## src/rtl/two_com_serial_dec.sv

```systemverilog
// two_com_serial_dec
//   Collects one WIDTH-bit two's-complement word, LSB first, and reports
//   it as sign and magnitude. The word is negated on the fly using the
//   serial rule: bits are copied up to and including the first 1, and
//   every later bit is inverted.
//
// Ports
//   clk       system clock, rising edge
//   rst_n     asynchronous active-low reset
//   start     begin collecting a word (accepted only in IDLE)
//   bit_in    serial data, LSB first
//   bit_valid bit_in is valid this cycle (consumed only in SHIFT)
//   sign      sign of the last decoded word (1 = negative)
//   mag       magnitude of the last decoded word
//   min_neg   last word was the most-negative value (1 followed by zeros)
//   busy      high while bits are being collected
//   done      one-cycle pulse when sign/mag/min_neg update
module two_com_serial_dec #(
  parameter int WIDTH = 4
) (
  input  logic             clk,
  input  logic             rst_n,
  input  logic             start,
  input  logic             bit_in,
  input  logic             bit_valid,
  output logic             sign,
  output logic [WIDTH-1:0] mag,
  output logic             min_neg,
  output logic             busy,
  output logic             done
);

  localparam int CNT_W = (WIDTH > 2) ? $clog2(WIDTH) : 1;
  localparam logic [CNT_W-1:0] LAST_CNT = CNT_W'(WIDTH - 1);
  localparam logic [WIDTH-1:0] MOST_NEG = {1'b1, {(WIDTH-1){1'b0}}};

  typedef enum logic [1:0] {
    IDLE  = 2'd0,
    SHIFT = 2'd1,
    DONE  = 2'd2
  } state_t;

  state_t           state_r;
  logic [CNT_W-1:0] cnt_r;
  logic [WIDTH-1:0] copy_r;
  logic [WIDTH-1:0] neg_r;
  logic             seen_r;

  logic [WIDTH-1:0] copy_nxt_s;
  logic [WIDTH-1:0] neg_nxt_s;
  logic [WIDTH-1:0] mag_nxt_s;
  logic             min_nxt_s;

  // Shift-register contents including the bit currently on bit_in.
  always_comb begin
    copy_nxt_s        = copy_r;
    neg_nxt_s         = neg_r;
    copy_nxt_s[cnt_r] = bit_in;
    if (seen_r) begin
      neg_nxt_s[cnt_r] = ~bit_in;
    end else begin
      neg_nxt_s[cnt_r] = bit_in;
    end
    // On the final bit, bit_in is the sign bit.
    if (bit_in) begin
      mag_nxt_s = neg_nxt_s;
    end else begin
      mag_nxt_s = copy_nxt_s;
    end
    min_nxt_s = (copy_nxt_s == MOST_NEG);
  end

  // Control FSM, bit collection and registered outputs.
  always_ff @(posedge clk or negedge rst_n) begin
    if (!rst_n) begin
      state_r <= IDLE;
      cnt_r   <= {CNT_W{1'b0}};
      copy_r  <= {WIDTH{1'b0}};
      neg_r   <= {WIDTH{1'b0}};
      seen_r  <= 1'b0;
      sign    <= 1'b0;
      mag     <= {WIDTH{1'b0}};
      min_neg <= 1'b0;
      busy    <= 1'b0;
      done    <= 1'b0;
    end else begin
      case (state_r)
        IDLE: begin
          done <= 1'b0;
          if (start) begin
            state_r <= SHIFT;
            busy    <= 1'b1;
            cnt_r   <= {CNT_W{1'b0}};
            copy_r  <= {WIDTH{1'b0}};
            neg_r   <= {WIDTH{1'b0}};
            seen_r  <= 1'b0;
          end else begin
            state_r <= IDLE;
          end
        end
        SHIFT: begin
          if (bit_valid) begin
            copy_r <= copy_nxt_s;
            neg_r  <= neg_nxt_s;
            seen_r <= seen_r | bit_in;
            if (cnt_r == LAST_CNT) begin
              state_r <= DONE;
              busy    <= 1'b0;
              done    <= 1'b1;
              sign    <= bit_in;
              mag     <= mag_nxt_s;
              min_neg <= min_nxt_s;
            end else begin
              cnt_r <= cnt_r + 1'b1;
            end
          end else begin
            state_r <= SHIFT;
          end
        end
        DONE: begin
          state_r <= IDLE;
          done    <= 1'b0;
        end
        default: begin
          state_r <= IDLE;
          busy    <= 1'b0;
          done    <= 1'b0;
        end
      endcase
    end
  end

endmodule

```

## config.mk

```make
export PLATFORM = ihp-sg13g2
export DESIGN_NAME = two_com_serial_dec
export DESIGN_NICKNAME = d
export VERILOG_FILES = /design/src/rtl/two_com_serial_dec.sv
export SDC_FILE = /design/constraint.sdc
export NUM_CORES = 1
export LEC_CHECK = 0
export BUFFER_PORTS_ARGS = -buffer_cell sg13g2_buf_4
export CAP_MARGIN = 20
export CORE_AREA = 25 25 88 91
export DETAILED_ROUTE_END_ITERATION = 7
export DIE_AREA = 0 0 113 116
export PLACE_DENSITY = 0.67
export SLEW_MARGIN = 20
export SYNTH_ARGS = -nofsm -noshare
export SYNTH_HDL_FRONTEND = slang
export SYNTH_SLANG_ARGS = --single-unit
```

## constraint.sdc

```tcl
create_clock -name clk -period 2.87 [get_ports clk]
set_clock_uncertainty 0.2 [all_clocks]
set_input_delay 0.7175 -clock clk [delete_from_list [all_inputs] [get_ports clk]]
set_output_delay 0.7175 -clock clk [all_outputs]
set_load 0.05 [all_outputs]
```

After elaboration in Yosys (flattened, before gate mapping)
Index checks and enable logic that the tools add are counted.

word-level totals
  register bits after elaboration = 21
  latch bits = 0
  RAM bits = 0
  ROM bits = 0
  bits of input ports = 5
  output and inout bits = 8
  logic and storage cells = 63
  memories = 0

operators by class
  add/subtract/negate cells = 1
  $mul = 0
  divide/modulo/power cells = 0
  $lt $le $gt $ge = 2
  equality and inequality tests = 9
  shift-type cells = 0
  muxes and demuxes = 30
  bitwise logic cells = 3
  reductions and logical operators = 8

operators by type and width
  cell                                                                count
  2-to-1 mux 4 bit                                                    5
  case mux 4 bit (2 select lines)                                     2
  bitwise mux 4 bit                                                   3
  2-to-1 mux 1 bit                                                    10
  2-to-1 mux 2 bit                                                    5
  != test 2 bit (second input constant)                               4
  case mux 2 bit (2 select lines)                                     2
  AND reduction 4 bit                                                 2
  AND reduction 3 bit                                                 2
  equality test 2 bit (second input constant)                         2
  equality test 4 bit (second input constant)                         1
  less-than comparator 2 x 3 -> 1 bit (second input constant)         1
  != test 3 bit (second input constant)                               1
  case mux 1 bit (3 select lines)                                     1
  adder 2 x 1 -> 2 bit (second input constant)                        1
  demux 1 bit (select 2 bit)                                          1
  equality test 2 x 1 -> 1 bit (second input constant)                1
  greater-or-equal comparator 2 x 1 -> 1 bit (second input constant)  1
  zero test 2 bit                                                     1
  NOT 1 bit                                                           2
  case mux 1 bit (2 select lines)                                     1
  AND reduction 2 bit                                                 1
  nonzero test 2 bit                                                  1
  logical AND 1 bit                                                   1
  bitwise OR 1 bit                                                    1

Longest topological paths before layout
  word-level depth = 8
  gate-level depth with buffers = 6
  mapped depth without buffers = 4

Worst setup path after synthesis
No wires, ideal clock.

  kind = input to register
  start = input bit_valid
  end = register mag[2]
  setup time = 0.123 ns
  data arrival time = 1.206 ns
  required time = 2.547 ns
  setup slack = 1.340 ns
  stages = 4
  path buffers = 1
  cells stage by stage = nand3_1 buf_4 nor2_2 mux2_1

between the ends
  cells in the longest elaborated chain, start to end = 1

RTL lines
  element                               line  text
  start: declaration                    25    input logic bit_valid,
  AND reduction 3 bit (no source line)  --
  end signal: assignment                82    mag <= {WIDTH{1'b0}};
  end signal: assignment                111   mag <= mag_nxt_s;
  end: declaration                      27    output logic [WIDTH-1:0] mag,

No other way between the ends.
A chain may end at the register's enable or synchronous reset.

Worst setup path after layout
  start = input bit_valid
  end = register min_neg

between the ends
  cells in the longest elaborated chain, start to end = 1

RTL lines
  element                               line  text
  AND reduction 3 bit (no source line)  --
  end signal: assignment                112   min_neg <= min_nxt_s;
  end: declaration                      28    output logic min_neg,

No other way between the ends.

==> results.md <==
* Crit start category: input port
* Max cap viols at 0
* Hold Path Cell Cnt at 2
* Worst-case reg-to-reg path depth at 5
* Synth Area per Inst at 17.9 sq um
* Inst Count DP at 108
* Largest net degree at the start of global routing at 9
* Largest fanout on the critical path at 8
* Worst hold path startpoint: neg_r[2]$_DFFE_PN0P_
* Avg WL per Cell at about 24 um
* Number of tapcells at 0
* Area grow syn2layout at 12.3%
* Pwr dens at 535 nW/um^2
* # nets final at 120
* RSZ-0062 raised after global routing: no
* Vias in the first global route at 757
* DRT iter0 DRCs at approximately 110
* CTS Buf Count at 5
* Cell row count at 17
* Net Count, Synth at between 90 and 100
* Worst Path Arrival at 1.49 ns
* Sequential power share at 55.3%
* Fill cells at 245
* Status: finished clean
* Clk buf depth at 2
* Setup TNS at 0 ns
* Worst slew margin at 90.9%
* Crit path capture type: register
* Num Clock Sinks at 19
* Post-CTS Resized at 0
* N_diodes at 0
* Via/cell ratio at 6.29
* Yosys reg bits at 19
* R2R Path End: mag[1]$_DFFE_PN0P_
* Combinational power share at 35.8%
* Drt total wl at 2.74 mm
* Yosys top cell by area: dfrbpq_1
* Hpwl dp at roughly 2.1 mm
* Finished layout cell area at 1890 sq um
* CTS tree: done
* Post-synth top cells: dfrbpq_1, nor2_1, o21ai_1, a21oi_1, inv_1
* Buffer type at the clock tree root: buf_2
* Worst hold slack at between 0.1 and 0.15 ns
* Gate Count Post-Synth at 94
* Min cycle time layout at 1.63 ns
* Netlist Area Pre-Place at between 1500 and 2000 sq um
* WP data required at 2.73 ns
* Psw at 0.313 mW
* First-pass GRT wire length at 4.60 mm
* Top Ports at 13
* Hold crit path type: reg -> reg
* Htree depth at 2
* Setup violations, final at 0
* Initial antenna violation count at 0
* P_int at 0.699 mW
* Maximum clock frequency at 612 MHz
* Ys flop type: dfrbpq_1
* Net Sw Frac at 30.9%
* Max-fanout violation count at 0
* Clk Latency, worst-skew pair at 0.19 ns
* Critical path class: in -> reg
* Final core utilization at 47.2%
* Non-Filler Instances at 114
* R2R Setup Slk at 1.59 ns
* Initial Util at a little over two fifths
* Share of cells above drive strength 1 at about 18%
* Pwr Total at 1.01 mW
* Routed vias at between 700 and 800
* Detail Route Antenna Nets at 0
* PortBufs at 12
* Gp weighted congestion at 0.480
* Post-CTS Setup Bufs at 0
* Clock group share of total power at 8.8%
* Die Ht at 116 um
* VDD IR-drop max at approximately 0.0024 V
* Gr usage total at 3.26%
* Share of the synthesized area in the top cell type at 55.2%
* Worst-Margin Slew at 0.229 ns
* Placed Area at roughly 1800 sq um
* Pre-CTS setup slack at about 1.1 ns
* Metal4 Routed Length at slightly above 40 um
* Detailed Routing Iterations Pass 1 at 4
* Hold-fix buffers, CTS at 0
* Ys Warns at 1
* Fin crit share at 56.9%
* Die width at 113 um
* Die area at 13100 sq um
* Seq/Total Area, Yosys at between 50 and 60%
* Cell with the most instances after synthesis: dfrbpq_1
* LEAKAGE at ~140 nW
* Overflow after GRT at 0
* Clock-pin transition on the worst setup and hold timing paths at 0.05 ns
* Core box area at 4010 sq um
* Reg-to-reg critical path startpoint: cnt_r[0]$_DFFE_PN0P_
* DRC errors left at 0
* Max Slew Vio Count at 0
* Hold Path Sink: neg_r[2]$_DFFE_PN0P_
* WL Metal3 at 1.29 mm
* Wl on Metal2 at 1.40 mm
* Post-layout worst setup margin at 1.24 ns
* Synth top area cells: dfrbpq_1, mux2_1, o21ai_1
* Hold Vio Cnt, Final at 0
* Netlist cell types at 23
power groups by stage:
stage	logic (mW)	clock network, mW	registers (mW)
2_1_floorplan	0.202	0	0.629
6_report	0.363	0.0896	0.560
3_5_place_dp	0.364	0	0.567
3_3_place_gp	0.362	0	0.565
5_1_grt	0.398	0.106	0.571
4_1_cts	0.365	0.0930	0.562
sequential cells by signal (all words and copies together) (netlist names):
register / cells
neg_r: 3
mag: 4
cnt_r: 2
sign: 1
copy_r: 3
done: 1
state_r: 2
seen_r: 1
busy: 1
min_neg: 1
cells in the final DEF (no fill, tap or decap):
| cell | n |
|---|---|
| a21o_1 | 1 |
| buf_1 | 6 |
| nor2b_1 | 4 |
| inv_1 | 10 |
| nand3b_1 | 1 |
| o21ai_1 | 11 |
| nor4_1 | 1 |
| buf_2 | 5 |
| or2_2 | 1 |
| nor2_1 | 11 |
| nand4_1 | 1 |
| dfrbpq_1 | 19 |
| a22oi_1 | 4 |
| nor2_2 | 1 |
| xor2_1 | 1 |
| nand2b_2 | 1 |
| nand2_1 | 3 |
| nand2b_1 | 1 |
| nand3_1 | 2 |
| buf_4 | 12 |
| mux2_1 | 8 |
| nand2_2 | 1 |
| a21oi_1 | 9 |
area by class of cell:
class / instances / area (sq um) / area share, %
clock inverter: 1 / 5.44 / 0.288
sequential: 19 / 931 / 49.2
clock buffer: 5 / 45.4 / 2.40
multi-input combinational: 62 / 644 / 34.0
timing repair buffer: 18 / 218 / 11.5
inverter: 9 / 49.0 / 2.59
routing by layer:
metal	part of all wire [%]	track usage, %
Metal4	1.5	0
Metal3	47	5.43
Metal2	51	7.81
Metal5	0	0
worst max-delay path, cell delays in order:
cell and delay, ns:
buf_4 0.08, nand3_1 0.18, nor2_2 0.14, buf_1 0.18
nand4_1 0.14, o21ai_1 0.06
cells by family after synthesis:
| kind of cell | synth area share [%] |
|---|---|
| and+or+nand+nor | 14.6 |
| AOI/OAI and AO/OA | 14.1 |
| muxes | 8.61 |
| xor gates and xnor gates | 0.861 |
| DFF | 55.2 |
| buffers and inverters | 6.57 |
worst max path at each step:
stage                          from  depth (start not counted)  slack, ns                  end
after floorplan           bit_valid                          4       1.34   mag[2]$_DFFE_PN0P_
after global placement    bit_valid                          6       1.11  min_neg$_DFFE_PN0P_
after detailed placement  bit_valid                          6       1.07  min_neg$_DFFE_PN0P_
after CTS                 bit_valid                          6       1.26  min_neg$_DFFE_PN0P_
after global routing      bit_valid                          6       1.19  min_neg$_DFFE_PN0P_
final                     bit_valid                          6       1.24  min_neg$_DFFE_PN0P_
Power figures use the tool's default switching activity.
